**src/rtl/bit_serial_adder_pkg.sv**
```systemverilog
// Shared types and constants for the bit-serial adder.
// Holds the FSM state encoding and the default operand width.
package bit_serial_adder_pkg;

  localparam int DEFAULT_WIDTH = 32;

  typedef enum logic [1:0] {
    IDLE = 2'd0,
    RUN  = 2'd1,
    DONE = 2'd2
  } state_e;

endpackage : bit_serial_adder_pkg

```
**src/rtl/bit_serial_adder_fa.sv**
```systemverilog
// One-bit full adder cell built from two half-adder stages plus an OR
// that merges the two stage carries into the carry-out.
module full_adder_cell (
  input  logic i_data_a,
  input  logic i_data_b,
  input  logic i_carry,
  output logic o_data,
  output logic o_carry
);

  logic ha0_sum;
  logic ha0_carry;
  logic ha1_carry;

  // First half adder combines the operand bits, second folds in the carry.
  assign ha0_sum   = i_data_a ^ i_data_b;
  assign ha0_carry = i_data_a & i_data_b;
  assign o_data    = ha0_sum ^ i_carry;
  assign ha1_carry = ha0_sum & i_carry;
  assign o_carry   = ha0_carry | ha1_carry;

endmodule : full_adder_cell

```
**src/rtl/bit_serial_adder.sv**
```systemverilog
// LSB-first serial adder: one full-adder cell, registered carry, WIDTH+1 cycle latency.
// Optional subtraction (i_sub port) is enabled by defining BIT_SERIAL_ADDER_SUB_EN.
module bit_serial_adder
  import bit_serial_adder_pkg::*;
#(
  parameter int WIDTH = DEFAULT_WIDTH
) (
  input  logic             i_clk,
  input  logic             i_rst,
  input  logic             i_valid,
  output logic             o_ready,
  input  logic [WIDTH-1:0] i_data_a,
  input  logic [WIDTH-1:0] i_data_b,
`ifdef BIT_SERIAL_ADDER_SUB_EN
  input  logic             i_sub,
`endif
  output logic             o_valid,
  input  logic             i_ready,
  output logic [WIDTH-1:0] o_sum,
  output logic             o_carry,
  output logic             o_overflow
);

  localparam int CNT_W = (WIDTH > 1) ? $clog2(WIDTH) : 1;
  localparam logic [CNT_W-1:0] CNT_LAST = CNT_W'(WIDTH - 1);

  state_e           state_q, state_d;
  logic [WIDTH-1:0] a_q, a_d;
  logic [WIDTH-1:0] b_q, b_d;
  logic [WIDTH-1:0] res_q, res_d;
  logic             carry_q, carry_d;
  logic             ovf_q, ovf_d;
  logic [CNT_W-1:0] cnt_q, cnt_d;

  logic             fa_sum;
  logic             fa_carry;
  logic             accept_sub;
  logic [WIDTH-1:0] accept_b;

`ifdef BIT_SERIAL_ADDER_SUB_EN
  assign accept_sub = i_sub;
`else
  assign accept_sub = 1'b0;
`endif

  // Subtraction is A + ~B + 1: invert B once here and seed the carry with 1.
  assign accept_b = i_data_b ^ {WIDTH{accept_sub}};

  full_adder_cell u_fa (
    .i_data_a (a_q[0]),
    .i_data_b (b_q[0]),
    .i_carry  (carry_q),
    .o_data   (fa_sum),
    .o_carry  (fa_carry)
  );

  always_comb begin
    // NOTE: every _d gets a hold default first so no path through the case
    // leaves a variable unassigned, which would otherwise infer a latch.
    state_d = state_q;
    a_d     = a_q;
    b_d     = b_q;
    res_d   = res_q;
    carry_d = carry_q;
    ovf_d   = ovf_q;
    cnt_d   = cnt_q;

    unique case (state_q)
      IDLE: begin
        if (i_valid) begin
          a_d     = i_data_a;
          b_d     = accept_b;
          carry_d = accept_sub;
          cnt_d   = '0;
          state_d = RUN;
        end
      end

      RUN: begin
        a_d     = a_q >> 1;
        b_d     = b_q >> 1;
        res_d   = {fa_sum, res_q[WIDTH-1:1]};
        carry_d = fa_carry;
        if (cnt_q == CNT_LAST) begin
          // carry_q is the carry into the MSB during the last bit.
          ovf_d   = carry_q ^ fa_carry;
          state_d = DONE;
        end else begin
          cnt_d = cnt_q + 1'b1;
        end
      end

      DONE: begin
        if (i_ready) begin
          state_d = IDLE;
        end
      end

      default: begin
        state_d = IDLE;
      end
    endcase
  end

  always_ff @(posedge i_clk) begin
    // NOTE: state registers use non-blocking assignments so every register
    // samples its pre-edge inputs regardless of statement order.
    if (i_rst) begin
      state_q <= IDLE;
      a_q     <= '0;
      b_q     <= '0;
      res_q   <= '0;
      carry_q <= 1'b0;
      ovf_q   <= 1'b0;
      cnt_q   <= '0;
    end else begin
      state_q <= state_d;
      a_q     <= a_d;
      b_q     <= b_d;
      res_q   <= res_d;
      carry_q <= carry_d;
      ovf_q   <= ovf_d;
      cnt_q   <= cnt_d;
    end
  end

  // Handshakes are masked during reset so nothing is offered or accepted.
  assign o_ready    = (state_q == IDLE) && !i_rst;
  assign o_valid    = (state_q == DONE) && !i_rst;
  assign o_sum      = res_q;
  assign o_carry    = carry_q;
  assign o_overflow = ovf_q;

endmodule : bit_serial_adder
```
**config.mk**
```make
export PLATFORM = asap7
export DESIGN_NAME = bit_serial_adder
export DESIGN_NICKNAME = d
export VERILOG_FILES = /design/src/rtl/bit_serial_adder_pkg.sv /design/src/rtl/bit_serial_adder_fa.sv /design/src/rtl/bit_serial_adder.sv
export SDC_FILE = /design/constraint.sdc
export NUM_CORES = 1
export LEC_CHECK = 0
export ABC_AREA = 1
export BUFFER_PORTS_ARGS = -buffer_cell BUFx2_ASAP7_75t_R
export CORE_ASPECT_RATIO = 0.6
export CORE_MARGIN = 1
export CORE_UTILIZATION = 27
export CORNER = BC
export CTS_CLUSTER_DIAMETER = 25
export DETAILED_ROUTE_END_ITERATION = 16
export GPL_TIMING_DRIVEN = 0
export HOLD_SLACK_MARGIN = 3.0
export PLACE_DENSITY = 0.5
export SLEW_MARGIN = 20
export SYNTH_ARGS = -nofsm -noshare
export SYNTH_HDL_FRONTEND = slang
export SYNTH_SLANG_ARGS = --single-unit
```
**constraint.sdc**
```tcl
# times in ps, capacitances in fF
create_clock -name i_clk -period 180 [get_ports i_clk]
set_clock_uncertainty 15 [all_clocks]
set_input_delay 9 -clock i_clk [delete_from_list [all_inputs] [get_ports i_clk]]
set_output_delay 9 -clock i_clk [all_outputs]
set_load 1 [all_outputs]
```
Yosys cells after proc, flatten, opt, wreduce, memory -nomap -nowiden
Cells that the tools add are included.
{ "classes": {"add_sub_neg": 1, "n_eq_ne": 7, "muxes": 13, "bitwise_logic": 6, "reduce_logical": 9} }
{ "ops": {"columns": ["cell", "count"], "rows": [
  ["$pmux W32 S2", 2],
  ["$mux W32", 2],
  ["$mux W5", 2],
  ["$pmux W5 S2", 1],
  ["$ne A2 B2 Y1 const B", 4],
  ["$mux W2", 3],
  ["$pmux W2 S3", 1],
  ["$reduce_and A3 Y1", 2],
  ["$add A5 B1 Y5 const B", 1],
  ["$eq A5 B5 Y1 const B", 1],
  ["$reduce_and A2 Y1", 2],
  ["$xor A1 B1 Y1", 3],
  ["$and A1 B1 Y1", 2],
  ["$eq A2 B1 Y1 const B", 1],
  ["$eq A2 B2 Y1 const B", 1],
  ["$logic_and A1 B1 Y1", 2],
  ["$logic_not A2 Y1", 1],
  ["$pmux W1 S2", 1],
  ["$reduce_bool A2 Y1", 1],
  ["$logic_not A1 Y1", 1],
  ["$mux W1", 1],
  ["$or A1 B1 Y1", 1]
]} }
{ "word_totals": {"register_bits": 105, "in_bits": 68, "output_inout_bits": 36, "word_cells": 43} }

Depth between registers and ports, before layout
Gate-level depths: netlist of the first run.
{ "depth": {"ltp_word": 4, "mapped_depth": 8} }

By module
A second synthesis of the first run with hierarchy kept.
{ "unflattened": {"cells_unflattened": 559, "hier_area_um2": 73.512} }
{ "modules_own_cells": {"columns": ["module", "n_inst", "cells_per_inst", "area_each_um2"], "rows": [
  ["bit_serial_adder", 1, 556, 73.162],
  ["full_adder_cell", 1, 3, 0.350]
]} }

Worst setup path after synthesis of the first run
Ideal clock, no wire load.
{ "synth_path": {"path_type": "register -> register", "start": "register state_q[1]", "end": "register b_q[30]", "arrival_ps": 144.4, "setup_slack_ps": 5.5, "path_stages_with_launch": 9, "path_buffers": 2, "cell_sequence": "DFFHQNx1 INVx3 NOR2x2 INVx3 BUFx12f BUFx12f NAND2x1 OA21x2 AOI21x1"} }
{ "synth_between": {"elab_chain_cells": 3} }
{ "synth_rtl": {"columns": ["element", "line", "source"], "rows": [
  ["start, declared", "bit_serial_adder.sv:27", "state_e state_q, state_d;"],
  ["start signal, assigned", "bit_serial_adder.sv:117", "state_q <= state_d;"],
  ["$eq A2 B1 Y1 or $logic_not A2 Y1 (tied branches)", "bit_serial_adder.sv:68", "unique case (state_q)"],
  ["$reduce_bool A2 Y1 (no line) or $ne A2 B2 Y1 (tied branches)", null, null],
  ["$reduce_and A2 Y1 (no line)", null, null],
  ["end signal, assigned", "bit_serial_adder.sv:111", "b_q <= '0;"],
  ["end signal, assigned", "bit_serial_adder.sv:119", "b_q <= b_d;"],
  ["end, declared", "bit_serial_adder.sv:29", "logic [WIDTH-1:0] b_q, b_d;"]
]} }
Several ways; a longest one is shown, not always the timed one.
A chain may end at the register's enable or synchronous reset.

Worst setup path after layout of the first run
{ "layout_path": {"start": "register state_q[0]", "end": "register b_q[31]"} }
The elaborated chain is that of the path after synthesis.

==> summary.txt, run 1 <==
Synthesis
  • Yosys reg bits: 105
  • Net count after synthesis: 621
  • Post-synth top area cell: DFFHQNx1
  • Ys flop type: DFFHQNx1
  • Post-Syn Area per Cell: 0.133 sq um
  • Share of the synthesized area in the top cell type: 0.416
  • Main area contributors after synthesis: DFFHQNx1 (42%), OA21x2 (17%), AOI21x1 (11%)
  • Synth cell types: 24
  • Fraction of registers with async set/reset: 0
  • Count leader, synth: OA21x2
  • Synth warnings: 1
  • Seq/Total Area, Yosys: 0.416
  • Synth cell count leaders: OA21x2 (126), DFFHQNx1 (105), AOI21x1 (68)
  • Syn Inst Count: 552
  • Synthesized area: 73.5 sq um

Global routing
  • First-pass GRT wire length: 2680 microns
  • Largest net degree at the start of global routing: 17
  • Vias in the first global route: 5,581
  • GRT overflow: 0
  • All-Layer GR Usage: 0.0609

Pwr
  • Pwr Density: 22,500 nW/um^2
  • Sw Ratio: 0.262
  • Combinational cell fraction of total power: 0.250
  • Clk pwr share: 0.315
  • Int Power: 1.70 mW
  • Peak supply drop: 6410 uV
  • Sw Pwr: 605 uW
  • Pleak: 61.5 nW
  • Flop pwr share: 0.435
  • Overall Power: 2.31 mW

STA
  • Worst-Margin Slew: 47.9 ps
  • Final WS setup: 2.62 ps
  • Max-slew violations: 0
  • Finish-stage setup viols: 0
  • RSZ-0062 raised after global routing: yes
  • Fmax achieved: 5640 MHz
  • Endpoints failing hold: 0
  • Ratio of final minimum period to clock period: 0.985
  • Relative slew slack: 0.850
  • Post-route minimum period: 177 ps

Critical path
  • FF-to-FF setup slack: 3 ps
  • Critical Path Source Type: flip-flop
  • CP required: 202 ps
  • Worst setup EP type: flip-flop
  • Worst R2R Start: state_q[0]$_SDFFE_PP0P_
  • Worst EP arrival: 200 ps
  • Worst-path maximum fanout: 5
  • Reg2reg path depth: 6
  • Reg2reg end: b_q[31]$_SDFFE_PP0P_
  • Crit path kind: reg -> reg

Clock tree
  • CTS tree: done
  • # H-tree levels: 3
  • Sink Count: 105
  • Worst skew pair latency: 44 ps
  • CTS root buf: BUFx8
  • Inserted Clock Buffers: 9
  • Max clock buf depth: 2
  • CTS clock-pin slew for the worst setup and hold paths: 15 ps

Run
  • Max Cap Viol: 0

Routing
  • DRC viols: 0
  • Post-DR vias/cell: 6.18
  • Initial DRC Count: 72
  • DRT Pass-1 Iters: 2
  • Routed wire length: 1750 microns
  • Via Count: 5,975
  • Antenna Nets Post-Route: 0
  • DR WL/cell: 1.81 microns

Final layout
  • # diodes: 0
  • Fillers: 1,274
  • Area grow syn2layout: 39.2%
  • Fin nets: 937
  • Share of layout cells above drive strength 1: 0.582

Die
  • Core Box Area: 270 sq um
  • Core Rows: 47
  • Die area: 345 sq um
  • Die H: 14.8 microns
  • Ports: 104
  • Initial Util: 0.272
  • Die Span X: 23.3 microns

Placed design
  • IO buf count: 103
  • Placement Setup Slack: -7.35 ps
  • Routability cong.: 0.527
  • DP HPWL: 1210 microns

Worst hold path
  • Hold Path Depth: 6
  • HP Start: i_data_a[1]
  • WHS Endpoint: a_q[1]$_SDFFE_PP0P_
  • Worst Hold Class: in -> reg

Run status
  • Run status: finished, final reports clean
power groups by stage:
stage / clock [mW] / combinational, mW / sequential [mW]
final: 0.727 / 0.576 / 1.00
after global routing: 0.771 / 0.603 / 1.01
after floorplan: 0 / 0.372 / 1.03
after CTS: 0.746 / 0.547 / 1.00
after global placement: 0 / 0.466 / 1.03
after detailed placement: 0 / 0.470 / 1.03
layout by cell type, fill, tap and decap left out, types with 6 or more instances in the layout:
cell,Yosys,final
AOI21x1,68,68
BUFx12f,6,7
BUFx2,22,315
DFFHQNx1,105,103
BUFx4f,6,8
BUFx6f,3,10
INVx1,41,41
AND3x1,7,7
OAI21x1,6,6
BUFx8,0,9
BUFx3,8,13
OA21x2,126,126
NAND2x1,65,64
AO21x1,64,64
timing repair:
item                       CTS  global route
setup endpoints to repair   56            60
pin swaps                    0             2
gates cloned                 0             4
hold endpoints to repair    67            39
hold buffers               154            39
setup buffers                3             2
gates resized for setup      8            19
how the worst max path moves through the flow:
stage | start | end
global route | state_q[0]$_SDFFE_PP0P_ | b_q[13]$_SDFFE_PP0P_
CTS | state_q[1]$_SDFFE_PP0P_ | a_q[26]$_SDFFE_PP0P_
global placement | state_q[1]$_SDFFE_PP0P_ | b_q[30]$_SDFFE_PP0P_
floorplan | state_q[1]$_SDFFE_PP0P_ | b_q[30]$_SDFFE_PP0P_
finish | state_q[0]$_SDFFE_PP0P_ | b_q[31]$_SDFFE_PP0P_
detailed placement | state_q[0]$_SDFFE_PP0P_ | a_q[16]$_SDFFE_PP0P_
stage by stage:
step	setup TNS, ps	utilization	hold WS, ps	area (sq um)	cells
after floorplan	0	-	2.02	73.5	552
after global placement	-449	0.310	14.9	83.8	749
after detailed placement	-419	0.310	14.7	83.8	749
after CTS	0	0.364	-1.50	98.3	922
after global routing	-170	0.379	3.03	102	967
final	0	0.379	2.43	102	967
state kept, by name (all words and copies together), names as in the netlist:
name and flops:
o_overflow 1, b_q 32, a_q 32, o_sum 32, o_carry 1, state_q 2
cnt_q 5
cell families after synthesis:
logic type	share of synthesized area
and+or+nand+nor	0.108
DFF	0.416
buffers and inverters	0.0962
AOI/OAI and AO/OA	0.372
adders and majority gates	0.00278
xor gates and xnor gates	0.00436
routing by layer:
layer | wire [microns] | vias to the layer above | GRT usage
M7 | 0 | - | 0
M6 | 0 | 0 | 0
M5 | 62 | 0 | 0.0189
M4 | 109 | 73 | 0.0221
M3 | 792 | 251 | 0.110
M2 | 782 | 3173 | 0.148
M1 | - | 2478 | -
critical path, cell delays in order, from the launching register on:
cell	delay (ps)
DFFHQNx2	51
INVx2	11
OAI21x1	23
BUFx2	25
AO22x1	19
BUFx2	13
AND2x2	13
area by class of cell:
| cell class | instances | area [sq um] | area share |
|---|---|---|---|
| sequential | 105 | 30.6 | 0.299 |
| inverter | 45 | 2.07 | 0.0202 |
| clock buffer | 14 | 2.76 | 0.0269 |
| clock inverter | 2 | 0.146 | 0.00142 |
| buffer | 45 | 5.41 | 0.0528 |
| tap | 94 | 2.74 | 0.0268 |
| multi-input combinational | 357 | 36.0 | 0.351 |
| timing repair buffer | 305 | 22.6 | 0.221 |
(Power assumes the default switching activity.)
==> inputs of run 2 (changes only) <==
--- a/config.mk
+++ b/config.mk
@@ -9,13 +9,13 @@
 export BUFFER_PORTS_ARGS = -buffer_cell BUFx2_ASAP7_75t_R
 export CORE_ASPECT_RATIO = 0.6
 export CORE_MARGIN = 1
-export CORE_UTILIZATION = 27
+export CORE_UTILIZATION = 57
 export CORNER = BC
 export CTS_CLUSTER_DIAMETER = 25
 export DETAILED_ROUTE_END_ITERATION = 16
 export GPL_TIMING_DRIVEN = 0
 export HOLD_SLACK_MARGIN = 3.0
-export PLACE_DENSITY = 0.5
+export PLACE_DENSITY = 0.86
 export SLEW_MARGIN = 20
 export SYNTH_ARGS = -nofsm -noshare
 export SYNTH_HDL_FRONTEND = slang
==> run 2 against run 1 <==
Effect of this change:
- sequential share of layout area is 0.28 points higher
- non-clock buffer count up 13
- die area decreased by 48%
- total power fell by 5.9%
- wire length fell by 0.34%
- register-to-register slack worse by 2 ps
- clock power down 19%
- worst setup slack worse by 2.3 ps
- design area is 0.91% lower
- fmax is 1.3% lower
- hold slack better by 0.37 ps
- largest cell class unchanged
- highest routed layer unchanged
==> summary.txt, run 2 (synthesized netlist as in run 1, its figures left out) <==
Run status
  • Run status: finished, final reports clean

Global routing
  • Vias in the first global route: 5,920 (+6.1%)
  • Largest net degree at the start of global routing: 19 (+2)
  • GRT overflow: 0 (unchanged)
  • First-pass GRT wire length: 2670 microns (-0.41%)
  • All-Layer GR Usage: 0.113 (+0.0522)

Placed design
  • DP Area: 82.9 sq um (-1.0%)
  • Routability cong.: 0.572 (+8.5%)
  • IO buf count: 103 (unchanged)
  • DP HPWL: 1070 microns (-12%)

Critical path
  • CP peak stage delay: 50 ps (about the same)
  • Buffers & Inverters on Critical Path: 3 (unchanged)
  • Worst setup EP type: flip-flop
  • Reg2reg end: a_q[18]$_SDFFE_PP0P_
  • Critical Path Source Type: flip-flop
  • Crit-path cells: BUFx3, OAI21x1, BUFx6f, BUFx3, AO21x1, AOI21x1
  • Crit path from: state_q[1]$_SDFFE_PP0P_
  • Worst R2R Start: state_q[1]$_SDFFE_PP0P_
  • Crit path kind: reg -> reg
  • Reg2reg path depth: 6 (unchanged)
  • FF-to-FF setup slack: 0.3 ps (-2 ps)
  • CP required: 207 ps (+5 ps)
  • Crit path to: a_q[18]$_SDFFE_PP0P_
  • Crit-path slowest cell: DFFHQNx2
  • Crit path max-delay family: buffers and inverters
  • Worst-path maximum fanout: 10 (+5)
  • Crit path top cell by count: BUFx3
  • Worst EP arrival: 207 ps (+7 ps)
  • WP depth: 6 (unchanged)

Final layout
  • # diodes: 0 (unchanged)
  • Area grow syn2layout: 37.9%
  • Fillers: 558 (-56%)
  • Most frequent cells in the layout: BUFx2 (326), OA21x2 (126), DFFHQNx1 (103)
  • Fin nets: 950 (+1.4%)
  • Most common cell after layout, fill and taps aside: BUFx2
  • Fin area: 101 sq um (-0.91%)
  • Final core utilization: 0.802 (+0.423)
  • Share of layout cells above drive strength 1: 0.587 (+0.00501)

Pwr
  • Int Power: 1.54 mW (-9.5%)
  • Overall Power: 2.17 mW (-5.9%)
  • Combinational cell fraction of total power: 0.268 (+0.018)
  • Clk pwr share: 0.271 (-0.044)
  • Peak supply drop: 6730 uV (+5.0%)
  • Pleak: 60.7 nW (-1.3%)
  • Sw Pwr: 630 uW (+4.1%)
  • Pwr Density: 21,400 nW/um^2 (-5.1%)
  • Sw Ratio: 0.290 (+0.0280)
  • Flop pwr share: 0.461 (+0.026)

Run
  • Max Cap Viol: 0 (unchanged)

Die
  • Core Box Area: 126 sq um (-53%)
  • Die area: 180 sq um (-48%)
  • Core Rows: 32 (-32%)
  • Die H: 10.8 microns (-27%)
  • Initial Util: 0.582 (+0.309)
  • Ports: 104 (unchanged)
  • Die Span X: 16.7 microns (-28%)

Clock tree
  • Inserted Clock Buffers: 9 (unchanged)
  • CTS tree: done
  • CTS clock-pin slew for the worst setup and hold paths: 25 ps (+10 ps)
  • Worst skew pair latency: 50 ps (+6 ps)
  • Max clock buf depth: 2 (unchanged)
  • Sink Count: 105 (unchanged)
  • # H-tree levels: 3 (unchanged)
  • CTS root buf: BUFx4

STA
  • Fmax achieved: 5570 MHz (-1.3%)
  • Ratio of final minimum period to clock period: 0.998 (+0.0127)
  • Worst Hold Margin: 2.80 ps (+0.368 ps)
  • Relative slew slack: 0.855 (+0.00445)
  • Worst-Margin Slew: 46.5 ps (-1.43 ps)
  • Sum Neg Setup Slack: 0 ps (unchanged)
  • Finish-stage setup viols: 0 (unchanged)
  • RSZ-0062 raised after global routing: yes
  • Max-slew violations: 0 (unchanged)
  • Endpoints failing hold: 0 (unchanged)
  • Post-route minimum period: 180 ps (+2.28 ps)

Worst hold path
  • Worst Hold Class: in -> reg

Routing
  • DRC viols: 0 (unchanged)
  • DRT Pass-1 Iters: 4 (+2)
  • Post-DR vias/cell: 6.69 (+8.2%)
  • Initial DRC Count: 117 (+63%)
  • Routed wire length: 1740 microns (-0.34%)
  • Antenna Nets Post-Route: 0 (unchanged)
  • Via Count: 6,353 (+6.3%)
  • DR WL/cell: 1.83 microns (+1.4%)
==> run 2: changes by cell type in the layout (fill, tap and decap cells not counted), moves of 3 or more <==
cell    delta
BUFx4      +9
BUFx8      -9
BUFx3      +5
BUFx2     +11
BUFx6f     -3
==> run 2: repair_timing <==
action,CTS,global route
resized for setup,2,16
setup buffers,2,3
hold buffers,149,58
pin swaps,0,2
hold endpoints to repair,70,55
gates cloned,0,3
setup endpoints to repair,58,62
==> run 2: worst min path at each step <==
stage,start,to,slack (ps),cells past startpoint
floorplan,i_ready,state_q[1]$_SDFFE_PP0P_,2,2
global placement,i_ready,state_q[1]$_SDFFE_PP0P_,16,3
detailed placement,i_ready,state_q[1]$_SDFFE_PP0P_,16,3
CTS,i_data_b[9],b_q[9]$_SDFFE_PP0P_,-9,6
global route,i_data_b[31],b_q[31]$_SDFFE_PP0P_,3,6
finish,i_data_b[31],b_q[31]$_SDFFE_PP0P_,3,6
==> run 2: layer usage <==
layer	global-route usage	share of wire	wire (microns)
M4	0.0324	0.084	147
M3	0.238	0.51	879
M6	0	0	0
M7	0	0	0
M5	0.0251	0.034	60
M2	0.252	0.38	653
==> run 2: per-stage QoR <==
step | setup WS (ps) | std cells
2_1_floorplan | 5.49 | 552
3_3_place_gp | -2.91 | 719
3_5_place_dp | -4.60 | 719
4_1_cts | 0.103 | 886
5_1_grt | -4.09 | 950
6_report | 0.341 | 950
==> run 2: area by class of cell <==
cell class / instances / area [sq um] / area share
Multi-Input combinational cell: 357 / 35.9 / 0.354
Buffer: 45 / 5.23 / 0.0516
Clock inverter: 5 / 0.714 / 0.00704
Inverter: 45 / 2.06 / 0.0203
Sequential cell: 105 / 30.6 / 0.302
Timing Repair Buffer: 318 / 23.4 / 0.231
Tap cell: 64 / 1.87 / 0.0184
Clock buffer: 11 / 1.59 / 0.0157
==> run 2: worst min-delay path, delay by kind of cell <==
family                 cells  cell delay (ps)
AND/OR/NAND/NOR            1               13
AO/OA/AOI/OAI              1               13
buffers and inverters      4               47
==> run 2: power by group through the flow <==
stage	combinational [mW]	clock [mW]	sequential (mW)
5_1_grt	0.604	0.609	1.00
3_5_place_dp	0.464	0	1.03
6_report	0.582	0.588	1.00
2_1_floorplan	0.372	0	1.03
3_3_place_gp	0.457	0	1.03
4_1_cts	0.537	0.585	0.998
==> inputs of run 3 (changes only) <==
--- a/config.mk
+++ b/config.mk
@@ -15,7 +15,7 @@
 export DETAILED_ROUTE_END_ITERATION = 16
 export GPL_TIMING_DRIVEN = 0
 export HOLD_SLACK_MARGIN = 3.0
-export PLACE_DENSITY = 0.86
+export PLACE_DENSITY = 0.82
 export SLEW_MARGIN = 20
 export SYNTH_ARGS = -nofsm -noshare
 export SYNTH_HDL_FRONTEND = slang
==> run 3 against run 2 <==
Effect of this change:
- via count decreased by 1.6%
- worst setup slack improved by 0.20 ps
- register-to-register slack about the same
- total power decreased by 1.0%
- wire length decreased by 3.6%
==> summary.txt, run 3 (synthesized netlist as in run 1, its figures left out) <==
Routing
  • DRT Pass-1 Iters: 4 (unchanged)
  • Post-DR vias/cell: 6.62 (-0.96%)
  • Initial DRC Count: 176 (+50%)
  • DR WL/cell: 1.78 microns (-3.0%)
  • DRC viols: 0 (unchanged)
  • Via Count: 6,252 (-1.6%)
  • Antenna Nets Post-Route: 0 (unchanged)
  • Routed wire length: 1680 microns (-3.6%)

STA
  • Endpoints failing hold: 0 (unchanged)
  • Post-route minimum period: 179 ps (-0.201 ps)
  • Worst-Margin Slew: 48.4 ps (+1.90 ps)
  • Finish-stage setup viols: 0 (unchanged)
  • Sum Neg Setup Slack: 0 ps (unchanged)
  • Max-slew violations: 0 (unchanged)
  • Fmax achieved: 5570 MHz (+0.11%)
  • Ratio of final minimum period to clock period: 0.997 (-0.00112)
  • Final WS setup: 0.542 ps (+0.201 ps)
  • RSZ-0062 raised after global routing: yes
  • Relative slew slack: 0.849 (-0.00595)
  • Worst Hold Margin: 4.23 ps (+1.43 ps)

Global routing
  • All-Layer GR Usage: 0.107 (-0.00645)
  • Vias in the first global route: 5,585 (-5.7%)
  • Largest net degree at the start of global routing: 18 (-1)
  • GRT overflow: 0 (unchanged)
  • M3 Use GR: 0.216 (-0.0214)
  • GRT M2 Usage: 0.244 (-0.00744)
  • GRT Max-Usage Layer: M2
  • First-pass GRT wire length: 2510 microns (-6.0%)
  • M4 GRT Util: 0.0309 (-0.00151)

Clock tree
  • Max clock buf depth: 2 (unchanged)
  • # H-tree levels: 3 (unchanged)
  • CTS clock-pin slew for the worst setup and hold paths: 24 ps (about the same)
  • CTS root buf: BUFx4
  • Sink Count: 105 (unchanged)
  • CTS tree: done
  • Inserted Clock Buffers: 9 (unchanged)
  • Worst skew pair latency: 50 ps (about the same)

Placed design
  • DP Area: 82.9 sq um (unchanged)
  • Placement Setup Slack: -5.30 ps (-0.699 ps)
  • Number of placed cells counting well taps: 719 (unchanged)
  • IO buf count: 103 (unchanged)
  • Routability cong.: 0.546 (-4.4%)
  • DP HPWL: 1030 microns (-3.7%)

Final layout
  • Share of layout cells above drive strength 1: 0.584 (-0.00282)
  • Fin area: 101 sq um (-0.80%)
  • Area grow syn2layout: 36.8%
  • Fillers: 532 (-4.7%)
  • Cell Count, Final, Fillers Out: 944 (-0.63%)
  • # diodes: 0 (unchanged)
  • Most frequent cells in the layout: BUFx2 (322), OA21x2 (126), DFFHQNx1 (103)
  • Final core utilization: 0.796 (-0.00646)
  • Fin nets: 944 (-0.63%)
  • Most common cell after layout, fill and taps aside: BUFx2

Die
  • Core Rows: 32 (unchanged)
  • Initial Util: 0.582 (unchanged)
  • Die Span X: 16.7 microns (unchanged)
  • Core Box Area: 126 sq um (unchanged)
  • Die area: 180 sq um (unchanged)
  • Ports: 104 (unchanged)
  • Die H: 10.8 microns (unchanged)

Worst hold path
  • Worst Hold Class: in -> reg
  • HP Start: i_data_b[3]

Pwr
  • Pwr Density: 21,300 nW/um^2 (-0.22%)
  • Peak supply drop: 7760 uV (+15%)
  • Overall Power: 2.15 mW (-1.0%)
  • Pleak: 60.1 nW (-0.93%)

Critical path
  • Crit path from: state_q[1]$_SDFFE_PP0P_
  • Worst EP arrival: 204 ps (-2 ps)
  • Worst R2R Start: state_q[1]$_SDFFE_PP0P_
  • Worst-path maximum fanout: 10 (unchanged)
  • Crit path kind: reg -> reg
  • CP required: 205 ps (-2 ps)
  • Worst setup EP type: flip-flop
  • Critical Path Source Type: flip-flop

Run status
  • Run status: finished, final reports clean

Run
  • Max Cap Viol: 0 (unchanged)
-- run 3: cell count changes in the layout (fill, tap and decap cells not counted), sizes merged --
cell / change
BUF: -5
CKINVDC: -1
-- run 3: final cells by class --
type / count / area [sq um] / share of cell area
multi-input combinational: 357 / 35.9 / 0.357
sequential: 105 / 30.6 / 0.305
timing repair buffer: 312 / 22.9 / 0.228
buffer: 45 / 5.15 / 0.0512
inverter: 45 / 2.06 / 0.0204
tap: 64 / 1.87 / 0.0186
clock buffer: 12 / 1.71 / 0.0170
clock inverter: 4 / 0.365 / 0.00362
-- run 3: metal layers --
layer	routed length [microns]	vias to the layer above	share of wire
M7	0	-	0
M6	0	0	0
M5	59	0	0.035
M4	144	82	0.086
M3	837	375	0.50
M2	637	3303	0.38
M1	-	2492	-
-- run 3: path summary, 6_finish.rpt --
check	to	slack, ps	depth (start not counted)
setup / recovery	b_q[17]$_SDFFE_PP0P_	0.5	8
hold / removal	b_q[3]$_SDFFE_PP0P_	4	7
setup reg to reg	b_q[17]$_SDFFE_PP0P_	0.5	8
hold reg to reg	b_q[4]$_SDFFE_PP0P_	30	2
-- run 3: repair_timing --
item / 4_1_cts / 5_1_grt
setup buffers: 2 / 1
endpoints found under the hold margin: 70 / 54
gates cloned: 0 / 2
setup endpoints to repair: 57 / 56
hold buffers: 149 / 55
resized for setup: 2 / 12
-- run 3: report_power, final --
part / switching, mW / leakage [nW] / total, mW / internal (mW)
combinational: 0.257 / 41.4 / 0.574 / 0.317
clock: 0.313 / 1.73 / 0.575 / 0.261
sequential: 0.0370 / 17.0 / 0.999 / 0.962
-- run 3: critical path, cell delays in order, from the launching register on --
cell      delay [ps]
DFFHQNx2          52
INVx3             10
NOR2x2            10
INVx3             12
BUFx12f           17
BUFx12f           16
NAND2x1            8
OA21x2            14
AOI21x1            9
